===== config.mk =====
export PLATFORM = ihp-sg13g2
export DESIGN_NAME = deserializer_sync_flat
export DESIGN_NICKNAME = d
export VERILOG_FILES = /design/src/rtl/deserializer_sync_if.sv /design/src/rtl/deserializer_sync.sv /design/src/flat_wrapper.sv
export SDC_FILE = /design/constraint.sdc
export NUM_CORES = 1
export LEC_CHECK = 0
export ABC_AREA = 1
export BUFFER_PORTS_ARGS = -buffer_cell sg13g2_buf_2
export CORE_AREA = 20 20 83 86
export CTS_CLUSTER_DIAMETER = 100
export DETAILED_ROUTE_END_ITERATION = 10
export DIE_AREA = 0 0 103 106
export PLACE_DENSITY = 0.76
export SLEW_MARGIN = 40
export SYNTH_ARGS = -nofsm -noshare
export SYNTH_HDL_FRONTEND = slang
export SYNTH_SLANG_ARGS = --single-unit

===== constraint.sdc =====
create_clock -name clock_in -period 1 [get_ports clock_in]
set_clock_uncertainty 0.15 [all_clocks]
set_input_delay 0.15 -clock clock_in [delete_from_list [all_inputs] [get_ports clock_in]]
set_output_delay 0.15 -clock clock_in [all_outputs]
set_load 0.005 [all_outputs]

===== src/rtl/deserializer_sync_if.sv =====
// Serial receive bundle: line side inputs and parallel word side outputs.
// master drives the serial line, slave is the deserializer.
interface deserializer_sync_if #(
  parameter int WIDTH = 8
);
  logic             din;
  logic             din_en;
  logic             resync;
  logic [WIDTH-1:0] dout;
  logic             dout_valid;
  logic             locked;
  logic             sync_det;

  modport master (
    output din, din_en, resync,
    input  dout, dout_valid, locked, sync_det
  );

  modport slave (
    input  din, din_en, resync,
    output dout, dout_valid, locked, sync_det
  );
endinterface


===== src/rtl/deserializer_sync.sv =====
// SerDes receive side: hunts for the sync word, then assembles MSB-first
// WIDTH-bit words, stripping repeated sync words from the data stream.
module deserializer_sync #(
  parameter int               WIDTH     = 8,
  parameter int               LOG_WIDTH = 3,
  parameter logic [WIDTH-1:0] SYNC_WORD = 8'h7E
) (
  input logic                clock_in,
  input logic                reset_n,
  deserializer_sync_if.slave bus
);

  typedef enum logic {HUNT, LOCKED} state_t;

  state_t               state_q, state_d;
  logic [WIDTH-1:0]     sr_q, sr_d;
  logic [LOG_WIDTH-1:0] cnt_q, cnt_d;
  logic [WIDTH-1:0]     dout_q, dout_d;
  logic                 valid_q, valid_d;
  logic                 sdet_q, sdet_d;
  logic                 locked_q;

  logic [WIDTH-1:0] cand;
  logic             match;
  logic             word_end;

  // Decisions always use the word including the bit on the line now.
  assign cand     = {sr_q[WIDTH-2:0], bus.din};
  assign match    = (cand == SYNC_WORD);
  assign word_end = (cnt_q == LOG_WIDTH'(WIDTH-1));

  always_ff @(posedge clock_in or negedge reset_n) begin
    if (!reset_n) begin
      state_q  <= HUNT;
      sr_q     <= '0;
      cnt_q    <= '0;
      dout_q   <= '0;
      valid_q  <= 1'b0;
      sdet_q   <= 1'b0;
      locked_q <= 1'b0;
    end else begin
      state_q  <= state_d;
      sr_q     <= sr_d;
      cnt_q    <= cnt_d;
      dout_q   <= dout_d;
      valid_q  <= valid_d;
      sdet_q   <= sdet_d;
      locked_q <= (state_d == LOCKED);
    end
  end

  always_comb begin
    state_d = state_q;
    priority case (1'b1)
      bus.resync:        state_d = HUNT;
      !bus.din_en:       state_d = state_q;
      state_q == HUNT:   if (match) state_d = LOCKED;
      default:           state_d = LOCKED;
    endcase
  end

  always_comb begin
    sr_d    = sr_q;
    cnt_d   = cnt_q;
    dout_d  = dout_q;
    valid_d = 1'b0;
    sdet_d  = 1'b0;
    priority case (1'b1)
      // Clearing sr keeps a partial word from forming a false match.
      bus.resync: begin
        sr_d  = '0;
        cnt_d = '0;
      end
      !bus.din_en: begin
        sr_d = sr_q;
      end
      state_q == HUNT: begin
        sr_d   = cand;
        cnt_d  = '0;
        sdet_d = match;
      end
      default: begin
        sr_d  = cand;
        cnt_d = word_end ? '0 : cnt_q + LOG_WIDTH'(1);
        if (word_end) begin
          if (match) begin
            sdet_d = 1'b1;
          end else begin
            dout_d  = cand;
            valid_d = 1'b1;
          end
        end
      end
    endcase
  end

  assign bus.dout       = dout_q;
  assign bus.dout_valid = valid_q;
  assign bus.locked     = locked_q;
  assign bus.sync_det   = sdet_q;

endmodule


===== src/flat_wrapper.sv =====
// flat-port wrapper written by rule: the top's interface ports become plain ports
module deserializer_sync_flat 
#(
  parameter int               WIDTH     = 8,
  parameter int               LOG_WIDTH = 3,
  parameter logic [WIDTH-1:0] SYNC_WORD = 8'h7E
)
  (clock_in, reset_n, bus_din, bus_din_en, bus_resync, bus_dout, bus_dout_valid, bus_locked, bus_sync_det);
  deserializer_sync_if #(.WIDTH(WIDTH)) bus_i ();
  input logic clock_in;
  input logic reset_n;
  input wire logic [$bits(bus_i.din)-1:0] bus_din;
  input wire logic [$bits(bus_i.din_en)-1:0] bus_din_en;
  input wire logic [$bits(bus_i.resync)-1:0] bus_resync;
  output wire logic [$bits(bus_i.dout)-1:0] bus_dout;
  output wire logic [$bits(bus_i.dout_valid)-1:0] bus_dout_valid;
  output wire logic [$bits(bus_i.locked)-1:0] bus_locked;
  output wire logic [$bits(bus_i.sync_det)-1:0] bus_sync_det;
  assign bus_i.din = bus_din;
  assign bus_i.din_en = bus_din_en;
  assign bus_i.resync = bus_resync;
  assign bus_dout = bus_i.dout;
  assign bus_dout_valid = bus_i.dout_valid;
  assign bus_locked = bus_i.locked;
  assign bus_sync_det = bus_i.sync_det;
  deserializer_sync #(.WIDTH(WIDTH), .LOG_WIDTH(LOG_WIDTH), .SYNC_WORD(SYNC_WORD)) u_core (.clock_in(clock_in), .reset_n(reset_n), .bus(bus_i));
endmodule

# Word level (Yosys, flattened, before mapping)
# Cells that the tools add are included.
[word_totals]
regBits = 21
input_bits = 5
output_inout_bits = 11
wordCells = 32
[op_classes]
addsub = 1
n_eq_ne = 2
muxes = 19
bitwise = 2
n_reduce_logical = 2
[ops]
columns = ["operator", "n"]
rows = [
  ["$mux 7", 2],
  ["$mux 1", 13],
  ["$mux 3", 4],
  ["$eq 8x7->1 const B", 1],
  ["$reduce_and 5->1", 1],
  ["$add 3x1->3 const B", 1],
  ["$eq 3x3->1 const B", 1],
  ["$not 1->1", 2],
  ["$reduce_bool 2->1", 1],
]

# Logic depth before layout (Yosys ltp)
# Gate-level depths: netlist of run 1.
[logic_depth]
ltp_word = 6
depth_mapped = 7
mapped_depth_nobuf = 7

# Worst setup path before layout of run 1
# Ideal clock, no wire load.
[synth_timing]
kind = "register to register"
start = "register u_core.state_q"
end = "register u_core.dout_q[0], in the netlist u_core.bus.dout[0]"
setup_ns = 0.120
arrival_time_ns = 0.683
required_ns = 0.730
slack_ns = 0.047
path_stages_with_launch = 6
n_path_buf = 0
period_less_slack_ns = 0.953
path_cell_list = "dfrbpq_1 -> nand3_1 -> nor2_2 -> nand2_2 -> nand2_1 -> nand2_1"
[synth_via]
elab_chain_cells = 1
[synth_rtl]
columns = ["item", "line", "text"]
rows = [
  ["start, declared", "deserializer_sync.sv:15", "state_t state_q, state_d;"],
  ["start signal, assigned", "deserializer_sync.sv:42", "state_q <= state_d;"],
  ["$reduce_and 5->1 (no line)", "-", ""],
  ["end signal, assigned", "deserializer_sync.sv:45", "dout_q <= dout_d;"],
  ["end, declared", "deserializer_sync.sv:18", "logic [WIDTH-1:0] dout_q, dout_d;"],
]
# Every way passes these cells.
# A chain may end at the register's enable or synchronous reset.

# Worst setup path after layout of run 1
[layout_timing]
start = "register u_core.state_q"
end = "register u_core.dout_q[3], in the netlist u_core.bus.dout[3]"
# The elaborated chain is that of the path after synthesis.

==> results.md, run 1 <==
- Status: finished, final reports clean
- Metal4 routed WL: 33 µm
- CP startpoint kind: flop
- # port buffers: 15
- Clock sink count: 21
- Final hold vios: 0
- Worst R2R Path Depth: 6
- Max clock buf depth: 2
- Vias per cell: between 5 and 6
- WP buf/inv: 1
- Slew headroom: around nine tenths
- # Taps: 0
- Final non-filler cell area: 2130 µm²
- Clock slew at reported path FFs: around 0.060 ns
- Global route overflow: 0
- CTS tree: done
- Post-Syn Area: approximately 1600 µm²
- Routed length per placed instance: around 19 µm
- Routed WL: ~2800 µm
- Final GP Congestion: between 0.4 and 0.5
- Later-pin clock latency in the skew report: about 0.20 ns
- Leak pwr: 0.113 µW
- WHS: about 0.042 ns
- Crit Path Class: flop to flop
- DRT antenna net count: 0
- GRT Total Usage: approximately 4%
- Final setup vio count: 0
- Iteration-0 DRC Markers: 53
- Worst path depth: 6
- CP max-delay cell: dfrbpq_1
- Ratio of cells with drive above 1 in the final layout: 29.1%
- Die area: approximately 11000 µm²
- Count of different cell masters after synthesis: 12
- Worst Setup EP: u_core.bus.dout[3]
- Min Clock Period, post-route: roughly 0.97 ns
- Vert. Die Dim: 106 µm
- Vias in the first global route: approximately 780
- Vias post-DR: 750
- DP HPWL: around 2100 µm
- Placed inst area: between 1500 and 2000 µm²
- Worst-margin pin slew: between 0.2 and 0.25 ns
- Reg2reg start: u_core.state_q
- Reg-to-Reg End: u_core.bus.dout[3]
- Total CTS buffers: 5
- Worst path top cell family by delay: simple AND/OR/NAND/NOR gates
- Post-Syn Nets: ~100
- Critical Path Source: u_core.state_q
- Max FO, Critical Path: 8
- # rows: 16
- Max-fanout violation count: 0
- Max Slew Vio Count: 0
- R2R Setup Slk: 0.03 ns
- Share of the synthesized area in the top cell type: between 60% and 70%
- Metal3 WL post-DR: around 1300 µm
- Max Used Layer: Metal4
- Largest net degree at the start of global routing: 9
- Diode count: 0
- Layout net count: roughly 150
- DRT Metal2 WL: about 1500 µm
- Area contributors post-synth: dfrbpq_1 63%, nand2_1 14%, nand3_1 6.7%, o21ai_1 5.0%, inv_1 4.0%
- WP data arrival: about 0.91 ns
- PwrDens: ~700 nW/µm²
- DRC violations left: 0
- Initial Util: between 40% and 50%
- Crit-path max cell delay: 0.20 ns
- Final Power: 1480 µW
- First-pass GRT wire length: between 4000 and 5000 µm
- Core area: approximately 3800 µm²
- Synthesized instance count: 99
- Biggest area consumer among synthesized cells: dfrbpq_1
- RSZ-0062 raised after global routing: true
- Critical path cell sequence: nand3_1, nor2_2, nand2_2, buf_8, nand2_1, nand2_1
- Ys Warns: 1
- Non-Filler Instances: roughly 150
- #FFs+latches synth: 21
- Critical path required time: 0.94 ns
- Tcrit/Tclk final: 97.1%
- Syn Area/Cell: about 17 µm²
- HP Start: bus_din_en
- Maxcap violations: 0
- CP most frequent cell: nand2_1
- I/O Pins: 16
- CP endpoint kind: flop
- CTS Root Buffer Type: buf_2
- Synth-to-layout area growth: 30.4%
- First-pass DRT Iterations: 4
- CTS H-Tree Depth: 2
- DP Cell Count: ~130
- Die width: approximately 100 µm
- Initial antenna violation count: 0
- HP Class: input port to flop
- Maximum vdd drop: about 5.4 mV
- Max Fclk: ~1000 MHz
- Seq/Total Area, Yosys: about 63%
-- cell families (layout without fill, tap and decap cells) --
group                  after synthesis  count (layout)  share of synthesized area (%)
and+or+nand+nor                     54              54                           26.3
buffers and inverters               13              62                           4.66
AOI/OAI and AO/OA                   11              11                           6.10
DFF                                 21              21                           62.9
-- sequential cells by signal, summed over array words and instances (netlist names) --
register / flops
u_core.bus.dout: 8
u_core.sr_q: 7
u_core.cnt_q: 3
u_core.bus.dout_valid: 1
u_core.bus.sync_det: 1
u_core.state_q: 1
-- per-stage QoR --
stage | utilization (%) | setup slack, ns | setup TNS (ns)
6_report | 56.5 | 0.0291 | 0
5_1_grt | 56.5 | -0.0474 | -0.312
4_1_cts | 53.7 | 0.00741 | 0
3_5_place_dp | 50.7 | 0.0108 | 0
3_3_place_gp | 50.7 | 0.0219 | 0
2_1_floorplan | - | 0.0471 | 0
-- power by group --
part	total (µW)	internal (µW)	switching (µW)
combinational	53.4	21.6	31.9
clock	286	109	177
sequential	1140	1140	3.97
-- cells in the mapped netlist (all sizes together) --
cell type,n
a21oi,2
dfrbpq,21
inv,13
nand2,34
nand2b,1
nand3,12
nand4,1
nor2,6
o21ai,9
-- worst register-to-register path, delay by kind of cell (launching register included) --
| family | cells | stage delay, ns |
|---|---|---|
| simple gates | 5 | 0.42 |
| buf+inv | 1 | 0.10 |
| flops | 1 | 0.20 |
-- layout make-up --
| type | instances | area, µm² |
|---|---|---|
| clock inverter | 3 | 16.3 |
| clock buffer | 5 | 45.4 |
| timing repair buffer | 41 | 390 |
| inverter | 13 | 76.2 |
| multi-input combinational | 65 | 570 |
| fill | 210 | 1640 |
| sequential | 21 | 1030 |
-- cells in the final DEF (no fill, tap or decap), types with 3 or more instances in the layout --
cell           count
buf_1             18
buf_2             23
nand3_1           12
nand2_1           23
nor2_2             3
inv_1             15
dfrbpq_2           3
o21ai_1            9
nand2_2           11
dlygate4sd3_1      3
dfrbpq_1          18
nor2_1             3
-- per-layer routing --
metal	vias to the layer above	global-route usage, %
Metal4	0	0
Metal1	431	-
Metal3	7	6.06
Metal5	-	0
Metal2	312	10.4
-- worst min path at each step --
| stage | endpoint | cells after the start |
|---|---|---|
| 2_1_floorplan | u_core.state_q | 1 |
| 3_3_place_gp | u_core.bus.dout[4] | 2 |
| 3_5_place_dp | u_core.bus.dout[5] | 2 |
| 4_1_cts | u_core.cnt_q[2] | 4 |
| 5_1_grt | u_core.state_q | 3 |
| 6_report | u_core.cnt_q[2] | 4 |
-- what timing repair did --
item,CTS,global route
gates resized for setup,0,17
setup buffers,0,5
hold buffers,3,0
setup endpoints to repair,0,10
endpoints found under the hold margin,3,0
No activity file was read; power rests on OpenSTA's default activity.
==> run 2, diff against run 1 <==
==> constraint.sdc (replaced) <==
create_clock -name clock_in -period 1 [get_ports clock_in]
set_clock_uncertainty 0.15 [all_clocks]
set_input_delay 0.1 -clock clock_in [delete_from_list [all_inputs] [get_ports clock_in]]
set_output_delay 0.1 -clock clock_in [all_outputs]
set_load 0.005 [all_outputs]
==> run 2 against run 1 <==
  * Clock power barely moved
  * Final cell count shrank 4.7%
  * Maximum frequency decreased by 0.53%
  * Non-clock buffer count fell by 7
  * Critical path depth unchanged
  * Global-route usage is 0.13 points lower
  * Clock-buffer cell count did not move
  * The run now ends with negative hold slack unresolved
  * Wire length is 1.4% lower
  * Largest power group unchanged
==> results.md, run 2 (synthesis gave the netlist of run 1 again) <==
- Global route overflow: 0 (unchanged)
- Vias per cell: 5.26 (+3.7%)
- Synth-to-layout area growth: 26.0%
- Vert. Die Dim: 106 µm (unchanged)
- # port buffers: 15 (unchanged)
- Reg-to-Reg End: u_core.bus.dout[5]
- Core area: 3770 µm² (unchanged)
- Routed length per placed instance: 19.3 µm (+3.5%)
- Max Fclk: 1020 MHz (-0.53%)
- Clock slew at reported path FFs: 0.07 ns (about the same)
- Commonest non-fill, non-tap cell in the layout: nand2_1
- Layout net count: 145 (-4.6%)
- Ratio of cells with drive above 1 in the final layout: 22.7% (-6.4 points)
- DRC violations left: 0 (unchanged)
- Worst-margin pin slew: 0.221 ns (+0.0105 ns)
- HP Start: bus_din_en
- Diode count: 0 (unchanged)
- Later-pin clock latency in the skew report: 0.20 ns (about the same)
- WP data arrival: 0.91 ns (about the same)
- CTS tree: done
- Die area: 10900 µm² (unchanged)
- Slew headroom: 91.2% (-0.42 points)
- Vias post-DR: 741 (-1.2%)
- Max FO, Critical Path: 8 (unchanged)
- # Taps: 0 (unchanged)
- Leak pwr: 0.115 µW (+1.5%)
- Critical Path Source: u_core.state_q
- Setup TNS: 0 ns (unchanged)
- I/O Pins: 16 (unchanged)
- Max clock buf depth: 2 (unchanged)
- Die width: 103 µm (unchanged)
- WHS: -0.0138 ns (-0.0563 ns)
- Largest net degree at the start of global routing: 9 (unchanged)
- Crit Path Class: flop to flop
- Routed WL: 2730 µm (-1.4%)
- Status: finished with violations
- RSZ-0062 raised after global routing: true
- DRT antenna net count: 0 (unchanged)
- Iteration-0 DRC Markers: 27 (-49%)
- Worst R2R Path Depth: 6 (unchanged)
- Final GP Congestion: 0.496 (about the same)
- CTS Root Buffer Type: buf_2
- HP Class: input port to flop
- Failing checks: negative hold slack
- First-pass DRT Iterations: 3 (-1)
- Sw frac: 14.3% (-0.072 points)
- R2R Setup Slk: 0.02 ns (about the same)
- Vias in the first global route: 754 (-2.8%)
- Flop pwr share: 77.1% (about the same)
- Max FFs per register: 8 (unchanged)
- Tcrit/Tclk final: 97.6% (+0.52 points)
- Max-fanout violation count: 0 (unchanged)
- Min Clock Period, post-route: 0.976 ns (+0.00518 ns)
- Switching power: 212 µW (-0.67%)
- Maxcap violations: 0 (unchanged)
- Reg2reg start: u_core.state_q
- Commonest cells after routing, fill and taps aside: 27 x nand2_1, 21 x buf_2, 21 x dfrbpq_1
- GRT Total Usage: 3.81% (-0.13 points)
- Initial Util: 43.3% (unchanged)
- PwrDens: 719 nW/µm² (+3.3%)
- First-pass GRT wire length: 4470 µm (-1.4%)
- Final hold vios: 1 (+1)
- Post-cts hold buffer count: 4 (+1)
- Worst hold stages: 3 (-1)
- Initial antenna violation count: 0 (unchanged)
- Maximum vdd drop: 5.31 mV (-1.1%)
- Combinational power share: 3.7% (about the same)
- CP startpoint kind: flop
- Max Slew Vio Count: 0 (unchanged)
- Clock power share: 19.2% (about the same)
- Clock sink count: 21 (unchanged)
- # rows: 16 (unchanged)
- DP HPWL: 2170 µm (+2.7%)
- Critical path required time: 0.93 ns (about the same)
- Hold endpoint: u_core.cnt_q[0]
- Internal power: 1270 µW (about the same)
- Final setup vio count: 0 (unchanged)
- CTS H-Tree Depth: 2 (unchanged)
- CP endpoint kind: flop
- Total CTS buffers: 5 (unchanged)
-- run 2: cell count changes in the layout (fill, tap and decap cells not counted) --
| cell | delta |
|---|---|
| nor2_1 | +2 |
| nand2_1 | +4 |
| buf_1 | -6 |
| buf_2 | -2 |
| dfrbpq_2 | -3 |
| nand2_2 | -4 |
| nor2_2 | -2 |
| dfrbpq_1 | +3 |
| dlygate4sd3_1 | +1 |
-- run 2: worst max path at each step --
stage	cells past startpoint	slack, ns	end
detailed placement	7	0.03	u_core.bus.dout[0]
finish	6	0.02	u_core.bus.dout[5]
global placement	7	0.06	u_core.bus.dout[2]
CTS	5	0.009	u_core.bus.dout[7]
floorplan	5	0.05	u_core.bus.dout[0]
global route	6	-0.04	u_core.bus.dout[5]
-- run 2: layer usage --
| metal | GRT usage, % | vias to the layer above | wire (µm) |
|---|---|---|---|
| Metal5 | 0 | - | 0 |
| Metal4 | 0 | 0 | 19 |
| Metal2 | 10.0 | 320 | 1490 |
| Metal1 | - | 415 | - |
| Metal3 | 5.86 | 6 | 1220 |
-- run 2: power by group through the flow --
stage	combinational, µW	sequential [µW]	clock, µW
finish	54.6	1140	284
global route	60.9	1140	327
CTS	54.1	1140	295
detailed placement	44.7	1160	0
global placement	43.1	1160	0
floorplan	15.5	1160	0
-- run 2: worst max-delay path, cell delays in order, from the launching register on --
cell and delay, ns:
dfrbpq_1 0.20, nand3_1 0.11, nor2_2 0.14, nand2_2 0.08, buf_8 0.10, nand2_2 0.04, nand2_2 0.05
-- run 2: timing repair --
action | CTS | global route
setup buffers | 0 | 1
hold endpoints to repair | 8 | 1
endpoints found under the setup margin | 0 | 8
gates resized for setup | 0 | 6
-- run 2: layout make-up --
cell class	count	area, µm²
repair buffers	34	345
clock buffers	5	45.4
fillers	225	1710
clock inverters	3	16.3
multi-input cells	65	548
inverters	13	76.2
flip-flops and latches	21	1030
-- run 2: stage by stage --
step	total power (µW)	area [µm²]	utilization, %	worst slack [ns]	std cells
5_1_grt	1530	2060	54.6	-0.0426	141
3_5_place_dp	1210	1890	50.1	0.0310	128
2_1_floorplan	1180	1630	-	0.0471	99
6_report	1480	2060	54.6	0.0239	141
3_3_place_gp	1210	1890	50.1	0.0577	128
4_1_cts	1490	2020	53.5	0.00881	140
==> run 3, diff against run 2 <==
--- a/config.mk
+++ b/config.mk
@@ -11,7 +11,7 @@
 export CTS_CLUSTER_DIAMETER = 100
 export DETAILED_ROUTE_END_ITERATION = 10
 export DIE_AREA = 0 0 103 106
-export PLACE_DENSITY = 0.76
+export PLACE_DENSITY = 0.74
 export SLEW_MARGIN = 40
 export SYNTH_ARGS = -nofsm -noshare
 export SYNTH_HDL_FRONTEND = slang
==> constraint.sdc (replaced) <==
create_clock -name clock_in -period 0.9 [get_ports clock_in]
set_clock_uncertainty 0.15 [all_clocks]
set_input_delay 0.135 -clock clock_in [delete_from_list [all_inputs] [get_ports clock_in]]
set_output_delay 0.135 -clock clock_in [all_outputs]
set_load 0.005 [all_outputs]
==> run 3 against run 2 <==
  * Utilization is 3.4 points higher
  * The run ends with negative setup slack unresolved
  * Clock power rose by 14%
  * Sequential share of layout area down 2.7 points
  * Clock-buffer cell count unchanged
  * Wire length is 7.7% higher
  * Sequential power rose by 11%
  * Critical path depth unchanged
  * Via count up 7.0%
  * Sequential cell count unchanged
  * Worst hold slack better by 0.038 ns
  * Global-route usage is 0.37 points higher
==> results.md, run 3 (synthesis gave the netlist of run 1 again) <==
- Status: finished with violations
- Failing checks: negative setup slack
- HP Class: input port to flop
- DP HPWL: 2240 µm (+3.4%)
- I/O Pins: 16 (unchanged)
- Routed WL: 2940 µm (+7.7%)
- PwrDens: 759 nW/µm² (+5.5%)
- Iteration-0 DRC Markers: 31 (+15%)
- Maxcap violations: 0 (unchanged)
- Worst-margin pin slew: 0.120 ns (-0.101 ns)
- Max Fclk: 1070 MHz (+4.4%)
- Slew headroom: 95.2% (+4.0 points)
- Vert. Die Dim: 106 µm (unchanged)
- # Taps: 0 (unchanged)
- First-pass DRT Iterations: 4 (+1)
- Max clock buf depth: 2 (unchanged)
- Vias post-DR: 793 (+7.0%)
- Later-pin clock latency in the skew report: 0.20 ns (about the same)
- Non-Filler Instances: 157 (+11%)
- Sw frac: 14.8% (+0.54 points)
- Tcrit/Tclk final: 104% (+6.3 points)
- Crit Path Class: flop to flop
- Die area: 10900 µm² (unchanged)
- WHS: 0.0241 ns (+0.0379 ns)
- Clock sink count: 21 (unchanged)
- Min Clock Period, post-route: 0.935 ns (-0.0413 ns)
- Initial antenna violation count: 0 (unchanged)
- Final non-filler cell area: 2190 µm² (+6.3%)
- Vias in the first global route: 803 (+6.5%)
- Core area: 3770 µm² (unchanged)
- CP most frequent cell: nand2_1
- # port buffers: 15 (unchanged)
- Final GP Congestion: 0.486 (-2.0%)
- CTS Root Buffer Type: buf_2
- Crit-path max cell delay: 0.20 ns (about the same)
- Vias per cell: 5.05 (-3.9%)
- CP startpoint kind: flop
- GRT Total Usage: 4.18% (+0.37 points)
- Worst path top cell family by delay: simple AND/OR/NAND/NOR gates
- DRC violations left: 0 (unchanged)
- WP buf/inv: 1 (unchanged)
- Diode count: 0 (unchanged)
- RSZ-0062 raised after global routing: true
- Clock slew at reported path FFs: 0.06 ns (about the same)
- WP data arrival: 0.88 ns (-0.03 ns)
- Die width: 103 µm (unchanged)
- Routed length per placed instance: 18.7 µm (-3.2%)
- Internal power: 1410 µW (+11%)
- First-pass GRT wire length: 4850 µm (+8.5%)
- Critical path required time: 0.84 ns (-0.09 ns)
- CP endpoint kind: flop
- DRT antenna net count: 0 (unchanged)
- Flop pwr share: 76.4% (-0.7 points)
- CTS H-Tree Depth: 2 (unchanged)
- Max Slew Vio Count: 0 (unchanged)
- Final setup vio count: 9 (+9)
- Ratio of cells with drive above 1 in the final layout: 31.2% (+8.5 points)
- Switching power: 246 µW (+16%)
- Final hold vios: 0 (-1)
- Synth-to-layout area growth: 33.9%
- Maximum vdd drop: 4.63 mV (-13%)
- Max FO, Critical Path: 4 (-4)
- PnR worst setup slack: -0.0349 ns (-0.0587 ns)
- CTS tree: done
- Max FFs per register: 8 (unchanged)
- Commonest non-fill, non-tap cell in the layout: buf_2
- Leak pwr: 0.107 µW (-7.1%)
- # rows: 16 (unchanged)
- Max-fanout violation count: 0 (unchanged)
- Final Power: 1660 µW (+12%)
- Clock power share: 19.5% (+0.3 points)
- Total CTS buffers: 5 (unchanged)
- Commonest cells after routing, fill and taps aside: 26 x buf_2, 25 x buf_1, 24 x nand2_1
- Layout net count: 161 (+11%)
- Initial Util: 43.3% (unchanged)
- Critical path cell sequence: nand3_1, nor2_2, nand2_2, buf_2, nand2_1, nand2_1
- Global route overflow: 0 (unchanged)
- Setup TNS: -0.203 ns (-0.203 ns)
- CP max-delay cell: dfrbpq_2
- Placed inst area: 2040 µm² (+7.7%)
- Combinational power share: 4.1% (+0.4 points)
- Largest net degree at the start of global routing: 9 (unchanged)
- DP Cell Count: 147 (+15%)
run 3: cell count changes in the layout (fill, tap and decap cells not counted), sizes merged:
cell | before | now
buf | 35 | 54
dlygate4sd3 | 4 | 1
run 3: repair_timing:
action                                  4_1_cts  5_1_grt
setup buffers                                 0        1
pin swaps                                    10        5
hold buffers                                  1        0
gates resized for setup                       6       11
endpoints found under the setup margin       10       13
gates cloned                                  0        0
endpoints found under the hold margin         2        0
run 3: worst register-to-register path, delay by kind of cell, from the launching register on:
family	cells	stage delay [ns]
buf+inv	1	0.10
flops	1	0.20
simple gates	5	0.38
run 3: cell type report:
class                   instances  area (µm²)
repair buffers                 50         441
inverters                      13        79.8
flip-flops and latches         21        1030
multi-input cells              65         572
fillers                       229        1590
clock buffers                   5        45.4
clock inverters                 3        16.3
run 3: power groups by stage:
| stage | Sequential [µW] | Combinational, µW | Clock, µW |
|---|---|---|---|
| CTS | 1270 | 67.5 | 338 |
| finish | 1270 | 67.5 | 324 |
| global placement | 1290 | 60.8 | 0 |
| global route | 1260 | 75.8 | 382 |
| floorplan | 1290 | 17.3 | 0 |
| detailed placement | 1290 | 63.5 | 0 |
run 3: final timing paths:
path	startpoint	cells past startpoint	end	slack (ns)
setup / recovery	u_core.state_q	6	u_core.bus.dout[0]	-0.03
hold / removal	bus_din	4	u_core.bus.dout[0]	0.02
setup reg to reg	u_core.state_q	6	u_core.bus.dout[0]	-0.03
hold reg to reg	u_core.bus.dout[1]	2	u_core.bus.dout[1]	0.14
max in group asynchronous	reset_n	3	u_core.bus.dout[3]	0.05
min in group asynchronous	reset_n	2	u_core.sr_q[5]	0.37
run 3: metrics by stage:
step | worst slack (ns) | util [%]
final | -0.0349 | 58.0
after CTS | -0.0231 | 56.5
after floorplan | -0.0291 | -
after global routing | -0.0984 | 58.0
after detailed placement | -0.0790 | 54.0
after global placement | -0.0722 | 54.0
run 3: routing by layer:
layer	track usage [%]	vias to the layer above	wire length [µm]
Metal1	-	445	-
Metal2	10.9	337	1610
Metal3	6.45	11	1280
Metal4	0	0	55
Metal5	0	-	0
